**config.mk**
```make
export PLATFORM = asap7
export DESIGN_NAME = serial_subtractor_flat
export DESIGN_NICKNAME = d
export VERILOG_FILES = /design/src/rtl/serial_subtractor_pkg.sv /design/src/rtl/serial_subtractor_if.sv /design/src/rtl/serial_subtractor_cell.sv /design/src/rtl/serial_subtractor.sv /design/src/flat_wrapper.sv
export SDC_FILE = /design/constraint.sdc
export NUM_CORES = 1
export LEC_CHECK = 0
export BUFFER_PORTS_ARGS = -buffer_cell BUFx4_ASAP7_75t_R
export CORE_ASPECT_RATIO = 1.25
export CORE_UTILIZATION = 45
export CORNER = BC
export DETAILED_ROUTE_END_ITERATION = 12
export HOLD_SLACK_MARGIN = 2.0
export PLACE_DENSITY = 0.67
export SYNTH_ARGS = -nofsm -noshare
export SYNTH_HDL_FRONTEND = slang
export SYNTH_SLANG_ARGS = --single-unit
```
**constraint.sdc**
```tcl
# times in ps, capacitances in fF
create_clock -name clk -period 390 [get_ports clk]
set_input_delay 58.5 -clock clk [delete_from_list [all_inputs] [get_ports clk]]
set_output_delay 58.5 -clock clk [all_outputs]
set_load 2 [all_outputs]
```
**src/rtl/serial_subtractor_pkg.sv**
```systemverilog
// Shared definitions for the bit-serial subtractor: FSM state encodings.
package serial_subtractor_pkg;

    typedef logic [1:0] state_t;

    localparam logic [1:0] S_IDLE  = 2'd0;
    localparam logic [1:0] S_SHIFT = 2'd1;
    localparam logic [1:0] S_DONE  = 2'd2;

endpackage

```
**src/rtl/serial_subtractor_if.sv**
```systemverilog
// Start/busy/done handshake and operand/result bus of the serial subtractor.
interface serial_subtractor_if #(
    parameter int WIDTH = 8
);
    logic             start;
    logic [WIDTH-1:0] a;
    logic [WIDTH-1:0] b;
    logic             busy;
    logic             done;
    logic [WIDTH-1:0] diff;
    logic             borrow_out;
    logic             ovf;

    modport master (
        output start, a, b,
        input  busy, done, diff, borrow_out, ovf
    );

    modport slave (
        input  start, a, b,
        output busy, done, diff, borrow_out, ovf
    );
endinterface

```
**src/rtl/serial_subtractor_cell.sv**
```systemverilog
// One-bit full-subtractor cell: {b_out, diff} = a - b - b_in.
module subtractor1bit (
    input  logic a,
    input  logic b,
    input  logic b_in,
    output logic diff,
    output logic b_out
);
    // Two-bit difference wraps negative results so bit 1 is the borrow.
    assign {b_out, diff} = {1'b0, a} - {1'b0, b} - {1'b0, b_in};
endmodule

```
**src/rtl/serial_subtractor.sv**
```systemverilog
// Bit-serial subtractor: diff = a - b, LSB first, one bit per clock through a
// single full-subtractor cell, with unsigned borrow and signed overflow flags.
module serial_subtractor
    import serial_subtractor_pkg::*;
#(
    parameter int WIDTH = 8
) (
    input  logic               clk,
    input  logic               rst,
    serial_subtractor_if.slave bus
);
    localparam int              CNT_W = $clog2(WIDTH) + 1;
    localparam logic [CNT_W-1:0] LAST = CNT_W'(WIDTH - 1);

    state_t           state;
    logic [CNT_W-1:0] cnt;
    logic [WIDTH-1:0] a_sh;
    logic [WIDTH-1:0] b_sh;
    logic [WIDTH-1:0] res;
    logic [WIDTH-1:0] res_next;
    logic             borrow;
    logic             a_msb;
    logic             b_msb;
    logic             d;
    logic             bo;
    logic [WIDTH-1:0] diff_q;
    logic             borrow_q;
    logic             ovf_q;

    subtractor1bit u_cell (
        .a    (a_sh[0]),
        .b    (b_sh[0]),
        .b_in (borrow),
        .diff (d),
        .b_out(bo)
    );

    // Result register after this cycle's bit enters at the MSB.
    always_comb begin
        res_next            = res >> 1;
        res_next[WIDTH-1]   = d;
    end

    // Control: FSM state and bit counter.
    always_ff @(posedge clk or posedge rst) begin
        if (rst) begin
            state <= S_IDLE;
            cnt   <= '0;
        end else begin
            case (state)
                S_IDLE: begin
                    if (bus.start) begin
                        state <= S_SHIFT;
                        cnt   <= '0;
                    end
                end
                S_SHIFT: begin
                    cnt <= cnt + 1'b1;
                    if (cnt == LAST) state <= S_DONE;
                end
                S_DONE:  state <= S_IDLE;
                default: state <= S_IDLE;
            endcase
        end
    end

    // Datapath: operand capture, serial shifting, and result/flag latching on the last bit.
    always_ff @(posedge clk or posedge rst) begin
        if (rst) begin
            a_sh     <= '0;
            b_sh     <= '0;
            res      <= '0;
            borrow   <= 1'b0;
            a_msb    <= 1'b0;
            b_msb    <= 1'b0;
            diff_q   <= '0;
            borrow_q <= 1'b0;
            ovf_q    <= 1'b0;
        end else begin
            if (state == S_IDLE && bus.start) begin
                a_sh   <= bus.a;
                b_sh   <= bus.b;
                a_msb  <= bus.a[WIDTH-1];
                b_msb  <= bus.b[WIDTH-1];
                borrow <= 1'b0;
            end else if (state == S_SHIFT) begin
                a_sh   <= a_sh >> 1;
                b_sh   <= b_sh >> 1;
                res    <= res_next;
                borrow <= bo;
                if (cnt == LAST) begin
                    diff_q   <= res_next;
                    borrow_q <= bo;
                    // Signs of operands differ and the result sign departs from the minuend.
                    ovf_q    <= (a_msb ^ b_msb) & (a_msb ^ res_next[WIDTH-1]);
                end
            end
        end
    end

    assign bus.busy       = (state == S_SHIFT);
    assign bus.done       = (state == S_DONE);
    assign bus.diff       = diff_q;
    assign bus.borrow_out = borrow_q;
    assign bus.ovf        = ovf_q;

endmodule

```
**src/flat_wrapper.sv**
```systemverilog
// flat-port wrapper written by rule: the top's interface ports become plain ports
module serial_subtractor_flat import serial_subtractor_pkg::*;
#(
    parameter int WIDTH = 8
)
  (clk, rst, bus_start, bus_a, bus_b, bus_busy, bus_done, bus_diff, bus_borrow_out, bus_ovf);
  serial_subtractor_if #(.WIDTH(WIDTH)) bus_i ();
  input  logic clk;
  input  logic rst;
  input wire logic [$bits(bus_i.start)-1:0] bus_start;
  input wire logic [$bits(bus_i.a)-1:0] bus_a;
  input wire logic [$bits(bus_i.b)-1:0] bus_b;
  output wire logic [$bits(bus_i.busy)-1:0] bus_busy;
  output wire logic [$bits(bus_i.done)-1:0] bus_done;
  output wire logic [$bits(bus_i.diff)-1:0] bus_diff;
  output wire logic [$bits(bus_i.borrow_out)-1:0] bus_borrow_out;
  output wire logic [$bits(bus_i.ovf)-1:0] bus_ovf;
  assign bus_i.start = bus_start;
  assign bus_i.a = bus_a;
  assign bus_i.b = bus_b;
  assign bus_busy = bus_i.busy;
  assign bus_done = bus_i.done;
  assign bus_diff = bus_i.diff;
  assign bus_borrow_out = bus_i.borrow_out;
  assign bus_ovf = bus_i.ovf;
  serial_subtractor #(.WIDTH(WIDTH)) u_core (.clk(clk), .rst(rst), .bus(bus_i));
endmodule
```
==> load_flow_metrics.sql, run 1 <==
INSERT INTO impl_metrics (metric_group, metric, value, unit) VALUES
('synthesis', 'postSynth.asyncResetShare', '100', '%'),
('clock_tree', 'cts_tree', 'built', ''),
('floorplanning', 'floorplan.die.height', '10.8', 'µm'),
('synthesis', 'yosysTopAreaCell', 'DFFASRHQNx1', ''),
('power', 'vdd_ir_drop_max', '0.00404', 'V'),
('placed_design', 'placement.io_buffers', '30', ''),
('worst_hold_path', 'whs_endpoint', 'u_core.a_sh[7]$_DFFE_PP0P_', ''),
('timing', 'finalCriticalPeriod', '305', 'ps'),
('cells_and_area', 'number_of_diodes_added_for_antenna_fixing', '0', ''),
('placed_design', 'placed_cell_count', '301', ''),
('worst_setup_path', 'worst_setup_start_kind', 'flop', ''),
('global_routing', 'grt_pass1_wl', '747', 'µm'),
('clock_tree', 'clk_path_buf_depth', '2', ''),
('floorplanning', 'floorplan.die_area', '97.4', 'µm²'),
('power', 'comb_power_share', '46.2', '%'),
('worst_hold_path', 'min-delay-start', 'bus_a[7]', ''),
('worst_setup_path', 'worstPathBufferInverterCount', '3', ''),
('detailed_routing', 'detail-route-antenna-nets', '0', ''),
('power', 'power_switching', '0.000254', 'W'),
('worst_setup_path', 'critical-path-top-delay-family', 'flip-flops', ''),
('cells_and_area', 'filler_cell_count', '323', ''),
('worst_setup_path', 'crit_path_max_fanout', '21', ''),
('timing', 'finalHoldViolCount', '0', ''),
('synthesis', 'synthDominantCellAreaShare', '57.3', '%'),
('worst_hold_path', 'hold-path-cell-count', '2', ''),
('synthesis', 'yosysMostFrequentCell', 'DFFASRHQNx1', ''),
('global_routing', 'grt_overflow', '0', ''),
('worst_setup_path', 'required', '332', 'ps'),
('global_routing', 'grt_start_max_net_pins', '43', ''),
('synthesis', 'synth_ff_type', 'DFFASRHQNx1', ''),
('timing', 'slew_headroom', '62.4', '%'),
('clock_tree', 'clock_latency', '39', 'ps'),
('clock_tree', 'cts_setup_buffers', '0', ''),
('floorplanning', 'initial_utilization', '46.2', '%'),
('detailed_routing', 'drt_first_iter_violations', '70', ''),
('cells_and_area', 'p_r_area_growth_vs_syn', '23.6', '%'),
('detailed_routing', 'routed_wl', '429', 'µm'),
('global_routing', 'grt_pass1_vias', '1700', ''),
('power', 'power.sequential.fraction', '43.1', '%'),
('worst_hold_path', 'hp-class', 'in2reg', ''),
('synthesis', 'synth.avg_cell_area', '0.162', 'µm²'),
('floorplanning', 'design.core.area', '60.2', 'µm²'),
('clock_tree', 'clock-sinks', '42', ''),
('worst_setup_path', 'worst-r2r-setup-slack', '163', 'ps'),
('clock_tree', 'cts_inserted_buffers', '5', ''),
('run_status', 'run_status', 'complete, no violations', ''),
('detailed_routing', 'drc_markers', '0', ''),
('worst_setup_path', 'crit-reg2reg-launch', 'u_core.state[1]$_DFFE_PP0P_', ''),
('timing', 'fin_skew', '3.41', 'ps'),
('worst_setup_path', 'worstReg2RegEnd', 'u_core.cnt[3]$_DFFE_PP0P_', ''),
('clock_tree', 'cts_root_buf', 'BUFx2', ''),
('cells_and_area', 'drive_gt1_share', '30.9', '%'),
('power', 'power_density', '21000', 'mW/mm²'),
('synthesis', 'synth.lib_cells_used.distinct', '25', ''),
('timing', 'grt_setup_unrepaired', 'false', ''),
('clock_tree', 'htree_levels', '2', ''),
('clock_tree', 'cts_resized', '0', ''),
('cells_and_area', 'final_nets', '264', ''),
('clock_tree', 'clkSlewWorstSetupHoldPaths', '26', 'ps'),
('cells_and_area', 'finish.cell_count_without_fillers', '307', ''),
('worst_setup_path', 'highest_cell_delay_on_the_worst_timing_path', '72', 'ps'),
('floorplanning', 'die_w', '9.03', 'µm'),
('timing', 'post-route-period-util', '78.1', '%'),
('detailed_routing', 'avgRoutedWirePerCell', '1.40', 'µm'),
('placed_design', 'routability_congestion', '0.510', ''),
('power', 'power_report.internal_total', '0.000468', 'W'),
('timing', 'maxSlewViolCount', '0', ''),
('power', 'power.static_leakage', '15.2', 'nW'),
('worst_setup_path', 'path_cells', 'NAND2x1, INVx1, BUFx3, BUFx4', ''),
('detailed_routing', 'firstDrtPassIters', '3', ''),
('worst_setup_path', 'worst_setup_path_end_kind', 'primary output', '');
==> placed cells by master (no fill, tap or decap) <==
cell type and count:
DFFASRHQNx1 42, TIEHIx1 42, INVx1 35, BUFx4 30
AO222x2 14, NAND2x1 13, OA21x2 13, AND3x1 13
AO21x1 8, AOI21x1 7, OR3x1 5, BUFx2 5
OR2x2 2, BUFx3 2, INVx5 1, OR4x2 1
INVx6 1, INVx2 1, OR2x4 1, OA211x2 1
NOR2x1 1, OR3x4 1, OAI21x1 1, AND2x2 1
FAx1 1, BUFx8 1
==> layout make-up <==
class	count	area (µm²)	area share [%]
tie	42	1.84	5.35
clock buffer	6	0.539	1.57
tap	64	1.87	5.43
sequential	42	15.9	46.3
multi-input combinational	83	9.16	26.6
inverter	38	1.81	5.26
timing repair buffer	32	3.24	9.42
==> cell families (layout without fill, tap and decap cells) <==
group                    count (synthesis)  in the layout  share of synthesized area (%)
adder cells (fa/ha/maj)                  1              1                          0.734
other                                    1             42                          0.157
AND/OR/NAND/NOR                         38             38                           12.3
flip-flops                              42             42                           57.3
buffers and inverters                   46             76                           9.65
AO/OA/AOI/OAI                           44             44                           19.9
==> per-layer routing <==
layer,vias to the layer above,part of all wire [%],track usage (%),wire length (µm)
M1,674,-,-,-
M5,0,4.2,2.74,18
M2,984,39,13.3,168
M6,0,0,0,0
M4,17,9.3,2.69,40
M7,-,0,0,0
M3,83,47,11.6,202
==> power by group through the flow <==
stage	Sequential [W]	Combinational [W]	Clock, W
3_5_place_dp	0.000317	0.000335	0
2_1_floorplan	0.000310	0.000281	0
4_1_cts	0.000312	0.000336	0.0000775
6_report	0.000312	0.000334	0.0000770
5_1_grt	0.000316	0.000350	0.0000819
3_3_place_gp	0.000317	0.000333	0
==> registers in the layout (all words and copies together), names as in the netlist <==
| signal | flops |
|---|---|
| u_core.b_msb | 1 |
| u_core.bus.diff | 8 |
| u_core.res | 7 |
| u_core.state | 2 |
| u_core.cnt | 4 |
| u_core.bus.borrow_out | 1 |
| u_core.borrow | 1 |
| u_core.a_sh | 8 |
| u_core.b_sh | 8 |
| u_core.bus.ovf | 1 |
| u_core.a_msb | 1 |
==> worst max-delay path by stage <==
stage	from	to	cells after the start
finish	u_core.state[1]$_DFFE_PP0P_	bus_busy	4
global placement	u_core.state[1]$_DFFE_PP0P_	bus_busy	4
global route	u_core.state[1]$_DFFE_PP0P_	bus_busy	4
detailed placement	u_core.state[1]$_DFFE_PP0P_	bus_busy	4
floorplan	u_core.borrow$_DFFE_PP0P_	u_core.bus.ovf$_DFFE_PP0P_	5
CTS	u_core.state[1]$_DFFE_PP0P_	bus_busy	4
==> per-stage QoR <==
stage / total power (W) / hold WS, ps / cell area (µm²) / utilization, % / worst slack [ps]
floorplan: 0.000590 / 38.0 / 29.6 / - / 207
global placement: 0.000650 / 39.3 / 33.8 / 56.2 / 138
detailed placement: 0.000652 / 39.7 / 33.8 / 56.2 / 135
CTS: 0.000725 / 35.2 / 34.4 / 57.1 / 89.2
global route: 0.000748 / 33.6 / 34.4 / 57.1 / 77.2
finish: 0.000722 / 35.5 / 34.4 / 57.1 / 85.4
==> worst register-to-register path, stage by stage (launching register included) <==
cell and delay, ps:
DFFASRHQNx1 72, NAND2x1 62, INVx1 15, BUFx3 26, AND3x1 18, OR3x4 31
No activity file was read; power rests on OpenSTA's default activity.
==> run 2, diff against run 1 <==
- ABC_AREA: default -> 1
- PLACE_DENSITY: 0.67 -> 0.69
- clock period: 390 -> 260 ps (I/O delays scaled with it)
==> run 2 against run 1 <==
  * Routed wire length grew 10%
  * Register-to-register slack lost 100 ps
  * Setup slack got worse by 40 ps
  * Cell count rose by 14%
  * Final area rose by 11%
  * Critical path type unchanged
  * Highest routed layer unchanged
==> load_flow_metrics.sql, run 2 <==
INSERT INTO impl_metrics (metric_group, metric, value, unit) VALUES
('cells_and_area', 'final_nets', '302', ''),
('clock_tree', 'clkSlewWorstSetupHoldPaths', '27', 'ps'),
('clock_tree', 'htree_levels', '2', ''),
('cells_and_area', 'finish.cell_count_without_fillers', '351', ''),
('global_routing', 'grt_start_max_net_pins', '43', ''),
('clock_tree', 'cts_root_buf', 'BUFx2', ''),
('run_status', 'run_status', 'complete, no violations', ''),
('timing', 'setup_viol', '0', ''),
('global_routing', 'grt_pass1_vias', '1896', ''),
('clock_tree', 'cts_setup_buffers', '0', ''),
('synthesis', 'synthTopCellsByArea', 'DFFASRHQNx1 (51%), OAI21x1 (11%), NAND2x1 (8.7%)', ''),
('timing', 'slew_headroom', '68.7', '%'),
('synthesis', 'ys_warn_count', '1', ''),
('placed_design', 'routability_congestion', '0.509', ''),
('detailed_routing', 'avgRoutedWirePerCell', '1.35', 'µm'),
('detailed_routing', 'routed_via_density', '5.35', ''),
('detailed_routing', 'routed_wl', '473', 'µm'),
('worst_setup_path', 'timing.critical_path.from', 'u_core.state[1]$_DFFE_PP0P_', ''),
('synthesis', 'synth.lib_cells_used.distinct', '21', ''),
('power', 'vdd_ir_drop_max', '0.00548', 'V'),
('timing', 'post-route-period-util', '82.5', '%'),
('cells_and_area', 'drive_gt1_share', '17.3', '%'),
('synthesis', 'yosysTopAreaCell', 'DFFASRHQNx1', ''),
('worst_setup_path', 'crit_arrival', '176', 'ps'),
('cells_and_area', 'number_of_diodes_added_for_antenna_fixing', '0', ''),
('synthesis', 'synth-seq-cells', '42', ''),
('global_routing', 'grt_pass1_wl', '824', 'µm'),
('synthesis', 'post_synth_most_frequent_cells', 'DFFASRHQNx1 (42), INVx1 (36), NAND2x1 (31)', ''),
('worst_setup_path', 'worst-r2r-setup-slack', '62', 'ps'),
('clock_tree', 'clk_path_buf_depth', '2', ''),
('synthesis', 'synth_ff_type', 'DFFASRHQNx1', ''),
('detailed_routing', 'firstDrtPassIters', '3', ''),
('detailed_routing', 'drc_markers', '0', ''),
('synthesis', 'synthDominantCellAreaShare', '51.3', '%'),
('timing', 'fin_skew', '3.14', 'ps'),
('worst_setup_path', 'crit_type', 'reg2out', ''),
('worst_setup_path', 'worst_setup_path_end_kind', 'primary output', ''),
('worst_hold_path', 'hold-path-cell-count', '3', ''),
('worst_setup_path', 'worst_setup_start_kind', 'flop', ''),
('clock_tree', 'clock_latency', '39', 'ps'),
('global_routing', 'grt_overflow', '0', ''),
('synthesis', 'postSynth.asyncResetShare', '100', '%'),
('detailed_routing', 'm4_wirelength', '34', 'µm'),
('flow_run', 'maxCapViolations', '0', ''),
('clock_tree', 'cts_inserted_buffers', '5', ''),
('placed_design', 'placement.io_buffers', '30', ''),
('cells_and_area', 'most-common-layout-cells', 'DFFASRHQNx1 (42), TIEHIx1 (42), INVx1 (36)', ''),
('clock_tree', 'clock-sinks', '42', ''),
('worst_setup_path', 'highest_cell_delay_on_the_worst_timing_path', '72', 'ps'),
('worst_setup_path', 'crit-reg2reg-launch', 'u_core.state[1]$_DFFE_PP0P_', ''),
('detailed_routing', 'drt_first_iter_violations', '37', ''),
('floorplanning', 'floorplan.die_area', '106', 'µm²'),
('worst_setup_path', 'required', '221', 'ps'),
('synthesis', 'syn_area', '31.0', 'µm²'),
('floorplanning', 'floorplan.die.height', '11.3', 'µm'),
('worst_setup_path', 'path_cells', 'NAND2x2, INVx4, BUFx4', ''),
('placed_design', 'placed_cell_count', '343', ''),
('worst_setup_path', 'reg2regPathDepth', '5', ''),
('floorplanning', 'design.core.area', '67.9', 'µm²'),
('worst_hold_path', 'hp-class', 'in2reg', ''),
('clock_tree', 'cts_resized', '0', ''),
('worst_setup_path', 'endpoint', 'bus_busy', ''),
('floorplanning', 'pin_count', '31', ''),
('synthesis', 'synthCells', '210', ''),
('timing', 'grt_setup_unrepaired', 'false', ''),
('global_routing', 'grt_usage', '6.05', '%'),
('floorplanning', 'initial_utilization', '45.7', '%'),
('power', 'power_density', '29800', 'mW/mm²'),
('floorplanning', 'rows', '34', ''),
('placed_design', 'detailed_place_hpwl', '335', 'µm'),
('worst_setup_path', 'worstReg2RegEnd', 'u_core.b_sh[0]$_DFFE_PP0P_', ''),
('timing', 'finalHoldViolCount', '0', ''),
('power', 'power.static_leakage', '16.1', 'nW'),
('timing', 'tightest_slew', '100', 'ps'),
('detailed_routing', 'routed-wl-m3', '248', 'µm'),
('synthesis', 'yosysSeqAreaShare', '51.3', '%'),
('timing', 'maxSlewViolCount', '0', ''),
('clock_tree', 'cts_tree', 'built', ''),
('timing', 'tns', '0', 'ps'),
('cells_and_area', 'filler_cell_count', '397', ''),
('detailed_routing', 'detailroute.via_count', '1878', ''),
('floorplanning', 'die_w', '9.43', 'µm'),
('synthesis', 'yosysMostFrequentCell', 'DFFASRHQNx1', ''),
('synthesis', 'synth.avg_cell_area', '0.148', 'µm²'),
('worst_setup_path', 'crit_path_max_fanout', '10', ''),
('worst_setup_path', 'critical_path.slowest_cell', 'DFFASRHQNx1', ''),
('detailed_routing', 'detail-route-antenna-nets', '0', ''),
('detailed_routing', 'm2Wirelength', '175', 'µm'),
('timing', 'finalCriticalPeriod', '215', 'ps'),
('clock_tree', 'post_cts_hold_buffer_count', '0', ''),
('timing', 'fmax', '4.66', 'GHz'),
('cells_and_area', 'p_r_area_growth_vs_syn', '22.9', '%');
## run 2: cell types whose count changed after synthesis, moves of 10 or more
| cell | before | now |
|---|---|---|
| OA21x2 | 13 | 1 |
| AND3x1 | 13 | 3 |
| OAI21x1 | 1 | 28 |
| NAND2x1 | 13 | 31 |
| NOR2x1 | 1 | 21 |
| AO222x2 | 14 | 0 |
## run 2: stage by stage
| step | util (%) | area [µm²] | power [W] | hold slack [ps] | setup WS, ps |
|---|---|---|---|---|---|
| after floorplan | - | 32.8 | 0.000907 | 36.8 | 94.0 |
| after global placement | 54.9 | 37.3 | 0.000991 | 38.6 | 70.9 |
| after detailed placement | 54.9 | 37.3 | 0.000996 | 38.5 | 68.1 |
| after CTS | 56.1 | 38.1 | 0.00114 | 12.9 | 44.8 |
| after global routing | 56.1 | 38.1 | 0.00118 | 10.6 | 37.5 |
| final | 56.1 | 38.1 | 0.00113 | 13.5 | 45.4 |
## run 2: worst max-delay path, delay by kind of cell (launching register included)
kind | cells | cell delay, ps
buffers and inverters | 2 | 38
DFF | 1 | 72
and+or+nand+nor | 1 | 25
## run 2: how the worst min path moves through the flow
| stage | from | to | slack, ps |
|---|---|---|---|
| 3_5_place_dp | u_core.cnt[3]$_DFFE_PP0P_ | u_core.cnt[3]$_DFFE_PP0P_ | 38 |
| 4_1_cts | bus_b[2] | u_core.b_sh[2]$_DFFE_PP0P_ | 13 |
| 3_3_place_gp | u_core.cnt[3]$_DFFE_PP0P_ | u_core.cnt[3]$_DFFE_PP0P_ | 39 |
| 6_report | bus_a[2] | u_core.a_sh[2]$_DFFE_PP0P_ | 13 |
| 2_1_floorplan | u_core.res[1]$_DFFE_PP0P_ | u_core.bus.diff[0]$_DFFE_PP0P_ | 37 |
| 5_1_grt | bus_b[3] | u_core.b_sh[3]$_DFFE_PP0P_ | 11 |
## run 2: area by class of cell
type                            count  area, µm²  area share [%]
Multi-Input combinational cell    119       12.4            32.5
Clock buffer                        8      0.846            2.22
Inverter                           38       1.74            4.55
Tie cell                           42       1.84            4.82
Sequential cell                    42       15.9            41.8
Tap cell                           68       1.98            5.20
Timing Repair Buffer               34       3.41            8.95
## run 2: logic make-up (layout without fill, tap and decap cells)
kind of cell    count (synthesis)  after routing  synth area share [%]
xor+xnor                        1              1                 0.517
other cells                     1             42                 0.141
flops                          42             42                  51.3
simple gates                   58             58                  17.4
fa+ha+maj                       1              1                 0.658
buf+inv                        48             80                  8.60
compound gates                 59             59                  21.4
## run 2: power breakdown
group,internal (W),switching [W]
Clock,0.0000742,0.0000765
Sequential,0.000363,0.0000819
Combinational,0.000212,0.000327
Total,0.000649,0.000485
## run 2: routing by layer
| metal | up-vias | global-route usage [%] | part of all wire, % |
|---|---|---|---|
| M7 | - | 0 | 0 |
| M1 | 746 | - | - |
| M6 | 0 | 0 | 0 |
| M4 | 18 | 2.45 | 7.2 |
| M3 | 73 | 12.7 | 52 |
| M5 | 0 | 1.83 | 3.2 |
| M2 | 1041 | 12.5 | 37 |
==> run 3, diff against run 2 <==
- ABC_AREA: 1 -> 0
- PLACE_DENSITY: 0.69 -> 0.67
- clock period: 260 -> 210 ps (I/O delays scaled with it)
==> run 3 against run 2 <==
  * Cell count decreased by 10%
  * Non-clock buffer count up 5
  * Critical path depth up 1
  * Flip-flop and latch count stayed put
  * Die area fell by 8.4%
  * Total power grew 20%
  * Utilization up 1.9 points
  * Clock-buffer cell count decreased by 1
  * Combinational power rose by 21%
  * First-iteration DRC count is 16% higher
  * Setup slack worse by 38 ps
==> load_flow_metrics.sql, run 3 (synthesized netlist as in run 1, its figures left out) <==
INSERT INTO impl_metrics (metric_group, metric, value, unit) VALUES
('run_status', 'run_status', 'complete, no violations', ''),
('cells_and_area', 'most-common-layout-cells', 'DFFASRHQNx1 (42), TIEHIx1 (42), INVx1 (35)', ''),
('clock_tree', 'post_cts_hold_buffer_count', '0', ''),
('clock_tree', 'cts_tree', 'built', ''),
('floorplanning', 'floorplan.die.height', '10.8', 'µm'),
('global_routing', 'grt_overflow', '0', ''),
('clock_tree', 'cts_inserted_buffers', '5', ''),
('placed_design', 'dpl_cell_area', '34.3', 'µm²'),
('cells_and_area', 'drive_gt1_share', '33.1', '%'),
('clock_tree', 'clkSlewWorstSetupHoldPaths', '26', 'ps'),
('timing', 'fin_skew', '3.48', 'ps'),
('timing', 'tns', '0', 'ps'),
('worst_setup_path', 'crit_arrival', '171', 'ps'),
('power', 'power_density', '39000', 'mW/mm²'),
('worst_setup_path', 'worst-r2r-setup-slack', '13', 'ps'),
('worst_setup_path', 'crit_path_max_fanout', '11', ''),
('cells_and_area', 'filler_cell_count', '334', ''),
('cells_and_area', 'number_of_diodes_added_for_antenna_fixing', '0', ''),
('cells_and_area', 'final_nets', '271', ''),
('clock_tree', 'clk_path_buf_depth', '2', ''),
('floorplanning', 'rows', '32', ''),
('worst_setup_path', 'worst_setup_start_kind', 'flop', ''),
('clock_tree', 'htree_levels', '2', ''),
('placed_design', 'detailed_place_hpwl', '337', 'µm'),
('worst_setup_path', 'path_cells', 'INVx2, NAND2x1, INVx1, BUFx4', ''),
('clock_tree', 'cts_root_buf', 'BUFx2', ''),
('floorplanning', 'die_w', '9.03', 'µm'),
('timing', 'post-route-period-util', '96.4', '%'),
('flow_run', 'maxCapViolations', '0', ''),
('global_routing', 'grt_pass1_wl', '792', 'µm'),
('global_routing', 'grt_pass1_vias', '1782', ''),
('floorplanning', 'design.core.area', '60.2', 'µm²'),
('worst_hold_path', 'hp-class', 'in2reg', ''),
('worst_setup_path', 'highest_cell_delay_on_the_worst_timing_path', '53', 'ps'),
('detailed_routing', 'detailroute.via_count', '1817', ''),
('detailed_routing', 'firstDrtPassIters', '3', ''),
('worst_setup_path', 'required', '179', 'ps'),
('worst_setup_path', 'critical_path.slowest_cell', 'DFFASRHQNx1', ''),
('timing', 'tightest_slew', '96.5', 'ps'),
('clock_tree', 'clock_latency', '39', 'ps'),
('timing', 'finalHoldViolCount', '0', ''),
('timing', 'grt_setup_unrepaired', 'false', ''),
('clock_tree', 'clock-sinks', '42', ''),
('clock_tree', 'cts_resized', '0', ''),
('detailed_routing', 'avgRoutedWirePerCell', '1.51', 'µm'),
('timing', 'fmax', '4.94', 'GHz'),
('placed_design', 'routability_congestion', '0.524', ''),
('detailed_routing', 'drt_first_iter_violations', '43', ''),
('placed_design', 'placement.io_buffers', '30', ''),
('timing', 'maxSlewViolCount', '0', ''),
('worst_setup_path', 'crit_type', 'reg2out', ''),
('cells_and_area', 'finish.instance_area', '34.9', 'µm²'),
('floorplanning', 'floorplan.die_area', '97.4', 'µm²'),
('detailed_routing', 'routed_wl', '475', 'µm'),
('detailed_routing', 'detail-route-antenna-nets', '0', ''),
('timing', 'slew_headroom', '69.8', '%'),
('worst_setup_path', 'worst_setup_path_end_kind', 'primary output', ''),
('power', 'vdd_ir_drop_max', '0.00666', 'V'),
('global_routing', 'grt_start_max_net_pins', '43', ''),
('cells_and_area', 'p_r_area_growth_vs_syn', '25.7', '%'),
('detailed_routing', 'drc_markers', '0', ''),
('floorplanning', 'initial_utilization', '46.2', '%'),
('detailed_routing', 'routed_via_density', '5.77', ''),
('global_routing', 'grt_usage', '6.54', '%'),
('timing', 'finalCriticalPeriod', '202', 'ps'),
('floorplanning', 'pin_count', '31', ''),
('power', 'power.static_leakage', '15.8', 'nW'),
('timing', 'setup_viol', '0', '');
-- run 3: cell types whose count changed in the layout (fill, tap and decap cells not counted), moves of 4 or more --
cell     change
AND3x1      +10
BUFx3        +5
OR3x1        +5
AOI21x1      -9
OAI21x1     -27
NOR2x1      -20
OA21x2      +12
NAND2x1     -18
AO222x2     +14
AO22x1       -4
-- run 3: metrics by stage --
stage / hold slack [ps] / power [W] / worst slack (ps) / utilization, % / cells
after floorplan: 34.4 / 0.00110 / 26.7 / - / 213
after global placement: 40.6 / 0.00123 / 20.4 / 56.9 / 306
after detailed placement: 41.0 / 0.00123 / 17.6 / 56.9 / 306
after CTS: 9.11 / 0.00137 / 2.32 / 57.9 / 314
after global routing: 8.02 / 0.00141 / 1.18 / 58.1 / 315
final: 9.93 / 0.00136 / 7.59 / 58.1 / 315
-- run 3: timing repair --
item                                   in CTS  in global routing
endpoints found under the hold margin       0                  0
setup buffers                               1                  1
setup endpoints to repair                   1                  1
-- run 3: per-layer routing --
| layer | vias up | GRT usage, % | wire [µm] |
|---|---|---|---|
| M1 | 689 | - | - |
| M2 | 1030 | 13.9 | 184 |
| M3 | 82 | 13.3 | 236 |
| M4 | 16 | 2.52 | 38 |
| M5 | 0 | 2.29 | 16 |
| M6 | 0 | 0 | 0 |
| M7 | - | 0 | 0 |
-- run 3: final cells by class --
| cell class | instances | area, µm² | share of cell area, % |
|---|---|---|---|
| inverters | 38 | 1.81 | 5.17 |
| multi-input cells | 83 | 9.16 | 26.2 |
| well taps | 64 | 1.87 | 5.34 |
| tie cells | 42 | 1.84 | 5.26 |
| flip-flops and latches | 42 | 15.9 | 45.6 |
| clock buffers | 7 | 0.510 | 1.46 |
| repair buffers | 39 | 3.85 | 11.0 |
-- run 3: worst paths after layout --
check | depth (start not counted) | from | endpoint
max in group asynchronous | 3 | rst | u_core.b_sh[5]$_DFFE_PP0P_
min reg2reg | 1 | u_core.res[1]$_DFFE_PP0P_ | u_core.res[1]$_DFFE_PP0P_
max reg2reg | 5 | u_core.b_sh[0]$_DFFE_PP0P_ | u_core.bus.ovf$_DFFE_PP0P_
min in group asynchronous | 3 | rst | u_core.cnt[3]$_DFFE_PP0P_
max | 4 | u_core.state[0]$_DFFE_PP0P_ | bus_busy
min | 2 | bus_a[7] | u_core.a_sh[7]$_DFFE_PP0P_
-- run 3: power by group --
| group | switching, W | internal (W) | leakage (nW) |
|---|---|---|---|
| sequential | 0.0000876 | 0.000488 | 4.86 |
| combinational | 0.000305 | 0.000347 | 10.7 |
| clock | 0.0000905 | 0.0000444 | 0.304 |
-- run 3: critical path: cells and delay by family (launching register included) --
kind	cells	cell delay, ps
DFF	1	53
buffers and inverters	3	68
and+or+nand+nor	1	9
